`config.mk`:
```
export PLATFORM = asap7
export DESIGN_NAME = sram_bank_flat
export DESIGN_NICKNAME = d
export VERILOG_FILES = /design/src/rtl/sram_pkg.sv /design/src/rtl/sram_bank_if.sv /design/src/rtl/sram_array.sv /design/src/rtl/sram_bank.sv /design/src/flat_wrapper.sv
export SDC_FILE = /design/constraint.sdc
export NUM_CORES = 2
export LEC_CHECK = 0
export ABC_AREA = 1
export BUFFER_PORTS_ARGS = -buffer_cell BUFx2_ASAP7_75t_R
export CORE_UTILIZATION = 64
export CORNER = TC
export DETAILED_ROUTE_END_ITERATION = 8
export PLACE_DENSITY = 0.89
export RECOVER_POWER = 100
export SLEW_MARGIN = 5
export SYNTH_ARGS = -nofsm -noshare
export SYNTH_HDL_FRONTEND = slang
export SYNTH_SLANG_ARGS = --single-unit
export TNS_END_PERCENT = 100
```
`constraint.sdc`:
```
# times in ps, capacitances in fF
create_clock -name clk -period 570 [get_ports clk]
set_clock_uncertainty 10 [all_clocks]
set_input_delay 57 -clock clk [delete_from_list [all_inputs] [get_ports clk]]
set_output_delay 57 -clock clk [all_outputs]
set_load 1 [all_outputs]
```
`src/rtl/sram_pkg.sv`:
```
// Shared types and helpers for the sram_bank block: FSM state encoding and
// the byte-enable merge used by the storage write port.
package sram_pkg;

    typedef enum logic {
        CLEAR = 1'b0,
        IDLE  = 1'b1
    } sram_state_t;

    // Widest word the merge helper supports; callers zero-extend into it.
    localparam int unsigned MAX_DATA_W = 512;
    localparam int unsigned MAX_BE_W   = MAX_DATA_W / 8;

    // Replace byte i of old_w with byte i of new_w wherever be[i] is set.
    function automatic logic [MAX_DATA_W-1:0] be_merge(
        input logic [MAX_DATA_W-1:0] old_w,
        input logic [MAX_DATA_W-1:0] new_w,
        input logic [MAX_BE_W-1:0]   be
    );
        logic [MAX_DATA_W-1:0] res;
        res = old_w;
        for (int i = 0; i < int'(MAX_BE_W); i++) begin
            if (be[i]) res[8*i +: 8] = new_w[8*i +: 8];
        end
        return res;
    endfunction

endpackage

```
`src/rtl/sram_bank_if.sv`:
```
// Request/response bus of the sram_bank: requester drives the master side,
// the bank implements the slave side.
interface sram_bank_if #(
    parameter int DATA_W = 32,
    parameter int DEPTH  = 128,
    localparam int ADDR_W = $clog2(DEPTH),
    localparam int BE_W   = DATA_W / 8
);
    logic              cs;
    logic              we;
    logic [BE_W-1:0]   be;
    logic [ADDR_W-1:0] addr;
    logic [DATA_W-1:0] data_in;
    logic              clr;
    logic              req_ready;
    logic              rsp_valid;
    logic              rsp_err;
    logic [DATA_W-1:0] data_out;
    logic              busy;

    modport master (
        output cs, we, be, addr, data_in, clr,
        input  req_ready, rsp_valid, rsp_err, data_out, busy
    );

    modport slave (
        input  cs, we, be, addr, data_in, clr,
        output req_ready, rsp_valid, rsp_err, data_out, busy
    );
endinterface

```
`src/rtl/sram_array.sv`:
```
// Storage for sram_bank: one byte-enabled write port and one registered read
// port. Addresses are assumed in range; the bank filters out-of-range access.
module sram_array
    import sram_pkg::*;
#(
    parameter int DATA_W = 32,
    parameter int DEPTH  = 128,
    localparam int ADDR_W = $clog2(DEPTH),
    localparam int BE_W   = DATA_W / 8
) (
    input  logic              clk,
    input  logic              wr_en_i,
    input  logic [BE_W-1:0]   wr_be_i,
    input  logic [ADDR_W-1:0] wr_addr_i,
    input  logic [DATA_W-1:0] wr_data_i,
    input  logic              rd_en_i,
    input  logic [ADDR_W-1:0] rd_addr_i,
    output logic [DATA_W-1:0] rd_data_o
);
    logic [DATA_W-1:0] mem_q [DEPTH];
    logic [DATA_W-1:0] rd_data_q;
    logic [DATA_W-1:0] wr_word_d;

    assign wr_word_d = DATA_W'(be_merge(MAX_DATA_W'(mem_q[wr_addr_i]),
                                        MAX_DATA_W'(wr_data_i),
                                        MAX_BE_W'(wr_be_i)));

    // Write the merged word and capture read data; the read register holds
    // its value between reads.
    always_ff @(posedge clk) begin
        if (wr_en_i) mem_q[wr_addr_i] <= wr_word_d;
        if (rd_en_i) rd_data_q <= mem_q[rd_addr_i];
    end

    assign rd_data_o = rd_data_q;
endmodule

```
`src/rtl/sram_bank.sv`:
```
// Single-port SRAM bank: clear sequencer FSM, address range check and
// request/response handshake around the sram_array storage.
module sram_bank
    import sram_pkg::*;
#(
    parameter int DATA_W = 32,
    parameter int DEPTH  = 128,
    localparam int ADDR_W = $clog2(DEPTH),
    localparam int BE_W   = DATA_W / 8
) (
    input  logic        clk,
    input  logic        rst_n,
    sram_bank_if.slave  bus
);
    localparam logic [ADDR_W:0]   DEPTH_L  = (ADDR_W + 1)'(DEPTH);
    localparam logic [ADDR_W-1:0] LAST_PTR = ADDR_W'(DEPTH - 1);

    sram_state_t       state_q, state_d;
    logic [ADDR_W-1:0] ptr_q, ptr_d;
    logic              req_ready_q, busy_q;
    logic              rsp_valid_q, rsp_valid_d;
    logic              rsp_err_q, rsp_err_d;
    logic              rd_zero_q, rd_zero_d;

    logic              in_range;
    logic              arr_wr_en, arr_rd_en;
    logic [BE_W-1:0]   arr_be;
    logic [ADDR_W-1:0] arr_waddr;
    logic [DATA_W-1:0] arr_wdata;
    logic [DATA_W-1:0] arr_rd_data;

    assign in_range = ({1'b0, bus.addr} < DEPTH_L);

    // Next state, clear sweep, request decode and response flags.
    always_comb begin
        state_d     = state_q;
        ptr_d       = ptr_q;
        rsp_valid_d = 1'b0;
        rsp_err_d   = 1'b0;
        rd_zero_d   = rd_zero_q;
        arr_wr_en   = 1'b0;
        arr_rd_en   = 1'b0;
        arr_be      = '1;
        arr_waddr   = ptr_q;
        arr_wdata   = '0;
        case (state_q)
            CLEAR: begin
                arr_wr_en = 1'b1;
                if (ptr_q == LAST_PTR) begin
                    ptr_d   = '0;
                    state_d = IDLE;
                end else begin
                    ptr_d = ptr_q + ADDR_W'(1);
                end
            end
            IDLE: begin
                if (bus.cs && req_ready_q) begin
                    if (bus.we) begin
                        arr_wr_en = in_range;
                        arr_be    = bus.be;
                        arr_waddr = bus.addr;
                        arr_wdata = bus.data_in;
                    end else begin
                        rsp_valid_d = 1'b1;
                        rsp_err_d   = !in_range;
                        rd_zero_d   = !in_range;
                        arr_rd_en   = in_range;
                    end
                end
                // A coincident request has already been decoded above.
                if (bus.clr) state_d = CLEAR;
            end
            default: state_d = CLEAR;
        endcase
        // Reset freezes the array so a mid-sweep reset leaves no stray write.
        if (!rst_n) begin
            arr_wr_en = 1'b0;
            arr_rd_en = 1'b0;
        end
    end

    // Control and response registers with synchronous active-low reset.
    always_ff @(posedge clk) begin
        if (!rst_n) begin
            state_q     <= CLEAR;
            ptr_q       <= '0;
            req_ready_q <= 1'b0;
            busy_q      <= 1'b1;
            rsp_valid_q <= 1'b0;
            rsp_err_q   <= 1'b0;
            rd_zero_q   <= 1'b1;
        end else begin
            state_q     <= state_d;
            ptr_q       <= ptr_d;
            req_ready_q <= (state_d == IDLE);
            busy_q      <= (state_d == CLEAR);
            rsp_valid_q <= rsp_valid_d;
            rsp_err_q   <= rsp_err_d;
            rd_zero_q   <= rd_zero_d;
        end
    end

    sram_array #(
        .DATA_W (DATA_W),
        .DEPTH  (DEPTH)
    ) u_array (
        .clk       (clk),
        .wr_en_i   (arr_wr_en),
        .wr_be_i   (arr_be),
        .wr_addr_i (arr_waddr),
        .wr_data_i (arr_wdata),
        .rd_en_i   (arr_rd_en),
        .rd_addr_i (bus.addr),
        .rd_data_o (arr_rd_data)
    );

    // Zero is shown after reset and after an out-of-range read until the
    // next in-range read refreshes the array's read register.
    assign bus.data_out  = rd_zero_q ? '0 : arr_rd_data;
    assign bus.req_ready = req_ready_q;
    assign bus.busy      = busy_q;
    assign bus.rsp_valid = rsp_valid_q;
    assign bus.rsp_err   = rsp_err_q;
endmodule
```
`src/flat_wrapper.sv`:
```
// flat-port wrapper written by rule: the top's interface ports become plain ports
module sram_bank_flat import sram_pkg::*;
#(
    parameter int DATA_W = 32,
    parameter int DEPTH  = 128,
    localparam int ADDR_W = $clog2(DEPTH),
    localparam int BE_W   = DATA_W / 8
)
  (clk, rst_n, bus_cs, bus_we, bus_be, bus_addr, bus_data_in, bus_clr, bus_req_ready, bus_rsp_valid, bus_rsp_err, bus_data_out, bus_busy);
  sram_bank_if #(.DATA_W(DATA_W), .DEPTH(DEPTH)) bus_i ();
  input  logic clk;
  input  logic rst_n;
  input wire logic [$bits(bus_i.cs)-1:0] bus_cs;
  input wire logic [$bits(bus_i.we)-1:0] bus_we;
  input wire logic [$bits(bus_i.be)-1:0] bus_be;
  input wire logic [$bits(bus_i.addr)-1:0] bus_addr;
  input wire logic [$bits(bus_i.data_in)-1:0] bus_data_in;
  input wire logic [$bits(bus_i.clr)-1:0] bus_clr;
  output wire logic [$bits(bus_i.req_ready)-1:0] bus_req_ready;
  output wire logic [$bits(bus_i.rsp_valid)-1:0] bus_rsp_valid;
  output wire logic [$bits(bus_i.rsp_err)-1:0] bus_rsp_err;
  output wire logic [$bits(bus_i.data_out)-1:0] bus_data_out;
  output wire logic [$bits(bus_i.busy)-1:0] bus_busy;
  assign bus_i.cs = bus_cs;
  assign bus_i.we = bus_we;
  assign bus_i.be = bus_be;
  assign bus_i.addr = bus_addr;
  assign bus_i.data_in = bus_data_in;
  assign bus_i.clr = bus_clr;
  assign bus_req_ready = bus_i.req_ready;
  assign bus_rsp_valid = bus_i.rsp_valid;
  assign bus_rsp_err = bus_i.rsp_err;
  assign bus_data_out = bus_i.data_out;
  assign bus_busy = bus_i.busy;
  sram_bank #(.DATA_W(DATA_W), .DEPTH(DEPTH)) u_core (.clk(clk), .rst_n(rst_n), .bus(bus_i));
endmodule
```
Yosys cells after proc, flatten, opt, wreduce, memory -nomap -nowiden --
Memory sizes are Yosys's and may differ from the RTL's. A register that Yosys moved wholly into a read port is not among the register bits. Index checks and enable logic that the tools add are counted.
Word-level totals: output and inout port bits 36, bits in registers 11, bits in writable memories 4096, memories 1, bits of input ports 48, logic and storage cells 49
Memories:
- u_core.u_array.mem_q | words 128, bits a word 32, rd ports 1, clocked after memory_dff 1, write ports 1, line sram_array.sv:20 | logic [DATA_W-1:0] mem_q [DEPTH];
Cells by class: muxes and demuxes 28, reduce and logical (&&, ||, !) cells 6, $add $sub $neg 1, bitwise gates (word level) 3, equal/unequal tests 5
Operators by type and width (count):
- $mux 32 | 4
- $mux 8 | 4
- $mux 7 | 4
- $mux 4 | 3
- $mux 1 | 11
- $reduce_and 2->1 | 4
- $add 7x1->7 const B | 1
- $eq 7x7->1 const B | 1
- $ne 1x1->1 const B | 4
- $pmux 1 s2 | 2
- $not 1->1 | 3
- $reduce_and 3->1 | 1
- $logic_and 1x1->1 | 1

Logic depth before layout (Yosys ltp) --
depth in word-level cells 7, gate-level depth with buffers 14, depth with buffers taken out 11

Modules after synthesis --
Synthesis repeated with hierarchy kept, for this count alone.
Second synthesis, totals: cell total of the unflattened synthesis 22466, area total of the unflattened synthesis 2917.283 sq um
Modules (own cells, without submodules):
- sram_array | times used 1, area each 2901.172 sq um, cells an instance 22313, sequential area each 1203.725 sq um
- sram_bank | times used 1, area each 16.111 sq um, cells an instance 153, sequential area each 3.208 sq um

Least setup slack after synthesis --
No wires, ideal clock.
path type flip-flop to flip-flop, start reg u_core.state_q, end mem u_core.u_array.mem_q[2][6], cell stages (with the launch flop) 15, library setup time 17.5 ps, data arrival time 404.1 ps, period minus slack after synthesis 431.7 ps, path buffers 3, required time 542.5 ps, slack 138.3 ps, path through DFFHQNx1 > INVx5 > AND3x1 > BUFx6f > BUFx12f > NAND2x2 > OAI21x1 > INVx4 > NAND2x2 > NOR2x2 > NAND2x2 > NOR2x2 > BUFx6f > NOR2x1 > AO21x2
Between the ends: word-level cells in the longest chain between the ends 7, elaborated cells on any way between the ends 16, classes of those cells 1 x eq/ne; 12 x mux; 1 x bitwise; 2 x reduce/logical
RTL lines:
- start: declaration | line sram_bank.sv:18 | sram_state_t state_q, state_d;
- start signal: assignment | line sram_bank.sv:93 | state_q <= state_d;
- $logic_and 1x1->1
- $mux 1
- $pmux 1 s2 | line sram_bank.sv:46 | case (state_q)
- $mux 1 | line sram_bank.sv:76 | if (!rst_n) begin
- $mux 1 | line sram_array.sv:31 | if (wr_en_i) mem_q[wr_addr_i] <= wr_word_d;
- $mux 1 (not written as such) | line sram_array.sv:31
- $reduce_and 2->1 (no source line)
- end: declaration | line sram_array.sv:20
Parallel ways exist; a longest one is shown, timed or not. The select of a mux whose other input is x is not followed.

Worst setup path in the final report --
start reg u_core.state_q, end mem u_core.u_array.mem_q[124][22]
Same word-level chain as after synthesis.

==> flow_summary.toml <==
[pwr]
power_leakage_nw = 2700
netSwitchingFraction_pct = 23.1
p_per_area_nw_per_um2 = 6150
pwr-share-seq_pct = 48.3
power.total_w = 0.0183
share_comb_of_total_power_pct = 9.0
p_int_w = 0.0141
clockPowerShare_pct = 42.7
ir_worst_vdd_v = 0.00431
p_switching_w = 0.00422

[sta]
period_share_pct = 103
hold_viol_final = 0
relSlewSlack_pct = -46.0
fmax_mhz = 1710
setup_ws_ps = -15.6
finalSetupViolCount = 50
timing.hold.ws_ps = 18.4
maxSlewViolCount = 64
worst_pin_slew_ps = 467
min_period_ps = 586
rsz0062_at_grt = "true"
tns_ps = -255

[synth]
syn-num-nets = 22000
netlist_area_sq_um = 2930
synth_most_common_cell = "NOR2x1"
synth-xor-area-share_pct = 0
synth_comb_area_leader = "compound AO/OA/AOI/OAI gates"
synth-seq-cells = 4139
synth_ff_type = "DFFHQNx1"
syn_inst = 22000
syn_area_per_cell_sq_um = 0.133
synth_compound_area_share_pct = 33.0
yosys_warnings = 1
synthAdderAreaFrac_pct = 0
synth_cell_types = 29
synth_commonest_cells = "NOR2x1 (4667), AO21x1 (4527), DFFHQNx1 (4139), AOI21x1 (1660), OAI21x1 (1463)"
synth_top_area_share_pct = 41.1
synth_simple_gate_area_share_pct = 19.2
seq_area_frac_synth_pct = 41.1
synth_largest_area_cell = "DFFHQNx1"
synth_area_leaders = "DFFHQNx1 (41%), NOR2x1 (14%), AO21x1 (13%)"
async_flop_share_pct = 0

[cts]
clk_latency_ps = 147
htreeDepth = 4
cts_buffers = 213
clock_sinks = 4139
clockBufferDepth = 4
cts-root-buf = "BUFx16f"
clk_pin_slew_ps = 19
cts_tree = "built"

[place]
place_area_sq_um = 2840
gp_congestion = 0.617
post-dp-hpwl_mm = 45.0
dp_cells = 21400
port_buffers = 82

[floorplan]
die_height_um = 69.7
die_x_um = 69.7
pin_count = 84
fp-row-count = 250
core_sq_um = 4570
start_util_pct = 64.3
die_area_sq_um = 4860

[critical_path]
crit_slowest_cell = "NAND2x1"
crit_fanout = 16
max_stage_delay_ps = 102
cpLargestDelayFamily = "simple AND/OR/NAND/NOR gates"
critPathBufInv = 2
endpoint_kind = "flop"
path_class = "reg -> reg"
path_cells = "INVx5 -> AND3x2 -> BUFx6f -> OAI21x1 -> NAND2x2 -> NOR2x2 -> NAND2x1 -> NOR2x2 -> NOR2x1 -> AO21x1"
crit_top_cell = "NOR2x2"
cp.arrival_ps = 695
required_ps = 680
start_kind = "flop"

[finish]
nets = 21000
final_cells = 21900
area_growth_pct = 1.36
drive_above_1_share_pct = 18.7
fin_area_sq_um = 2970
nFillCells = 20500
n_antenna_cell = 0

[drt]
final_antenna_net_count = 0
dr.pass1.iters = 5
remaining_drc_errors = 0
routed_via_density = 8.90
drtIter0Drc = 4583
m4WireLength_mm = 12.3
wl_per_cell_um = 3.21
wl_m3_mm = 33.2
wirelength_m2_mm = 21.8
routed_wirelength_mm = 70.3
via_count = 195000

[grt]
grt_max_degree = 103
grt_pass1_vias = 170000
grtUsageTotal_pct = 16.7
overflow = 0
grt_pass1_wl_mm = 103

[status]
violations = "slew limit, setup timing"
outcome = "finished, violations left"

[min_path]
hold_class = "in -> reg"

[job]
cap_viol_max_count = 0
cells in the final DEF, fill, tap and decap left out, types with 2 or more instances in the layout:
master,n
NOR2x1,4652
AO21x1,4523
DFFHQNx1,4139
AOI21x1,1660
OAI21x1,1463
AO21x2,1123
OA21x2,752
NOR2x2,511
NAND2x1,386
BUFx3,316
INVx1,248
AND2x2,248
BUFx24,231
BUFx6f,184
BUFx2,176
NAND2x2,134
BUFx10,75
AOI211x1,61
OR2x2,54
BUFx4f,36
INVx3,31
AND3x1,30
OA22x2,22
OAI22x1,18
BUFx16f,17
INVx5,10
INVx4,10
INVx8,5
BUFx8,5
INVx2,3
CKINVDCx12,2
CKINVDCx20,2
INVx6,2
CKINVDCx16,2
repair_timing:
item | CTS | global route
hold buffers | 76 | 0
setup endpoints to repair | 151 | 1994
gates resized for setup | 1 | 16
pin swaps | 5 | 15
endpoints found under the hold margin | 488 | 0
setup buffers | 7 | 23
cloned | 0 | 0
power groups by stage:
stage / sequential (W) / clock, W / combinational, W
floorplan: 0.00914 / 0 / 0.00139
global placement: 0.00915 / 0 / 0.00159
detailed placement: 0.00915 / 0 / 0.00160
CTS: 0.00887 / 0.00776 / 0.00161
global route: 0.00884 / 0.00799 / 0.00169
finish: 0.00885 / 0.00781 / 0.00164
kinds of logic (layout without fill, tap and decap cells):
group | after synthesis | count (layout)
compound gates | 9622 | 9622
flops | 4139 | 4139
simple gates | 6017 | 6017
other cells | 1 | 1
buf+inv | 2213 | 1358
path summary, 6_finish.rpt:
check                                     from                            end  slack [ps]  cells after the start
setup / recovery                u_core.state_q  u_core.u_array.mem_q[124][22]         -16                     10
hold / removal                  bus_data_in[3]    u_core.u_array.mem_q[97][3]          18                      3
setup reg to reg                u_core.state_q  u_core.u_array.mem_q[124][22]         -16                     10
hold reg to reg   u_core.u_array.rd_data_o[20]   u_core.u_array.rd_data_o[20]          59                      2
state kept, by name, indices dropped and copies added (netlist names):
| name | count |
|---|---|
| u_core.bus.busy | 1 |
| u_core.bus.rsp_valid | 1 |
| u_core.ptr_q | 7 |
| u_core.rd_zero_q | 1 |
| u_core.state_q | 1 |
| u_core.u_array.mem_q | 4096 |
| u_core.u_array.rd_data_o | 32 |
per-stage QoR:
step,setup slack (ps),utilization (%)
finish,-15.6,65.1
global route,-11.0,65.1
CTS,-26.8,65.0
detailed placement,-17.8,62.1
global placement,-11.7,62.1
floorplan,138,-
layout make-up:
cell class | instances | area, sq um | area share (%)
Sequential cell | 4139 | 1210 | 40.6
Multi-Input combinational cell | 15600 | 1530 | 51.5
Tap cell | 752 | 21.9 | 0.737
Clock inverter | 55 | 7.42 | 0.250
Inverter | 262 | 12.0 | 0.403
Timing Repair Buffer | 702 | 76.2 | 2.56
Tie cell | 1 | 0.0437 | 0.00147
Clock buffer | 339 | 118 | 3.97
worst reg2reg max path, stage by stage (launching register included):
cell and delay (ps):
DFFHQNx1 76, INVx5 17, AND3x2 51, BUFx6f 42, OAI21x1 40, NAND2x2 41
NOR2x2 40, NAND2x1 103, NOR2x2 93, NOR2x1 27, AO21x1 22
metal layers:
metal | track usage (%) | share of wire [%] | vias up
M1 | - | - | 71600
M2 | 37.6 | 31 | 107000
M3 | 32.8 | 47 | 15300
M4 | 7.05 | 17 | 1236
M5 | 4.34 | 3.8 | 104
M6 | 0.363 | 0.29 | 25
M7 | 0.295 | 0.26 | -
No activity file was read; power rests on OpenSTA's default activity.
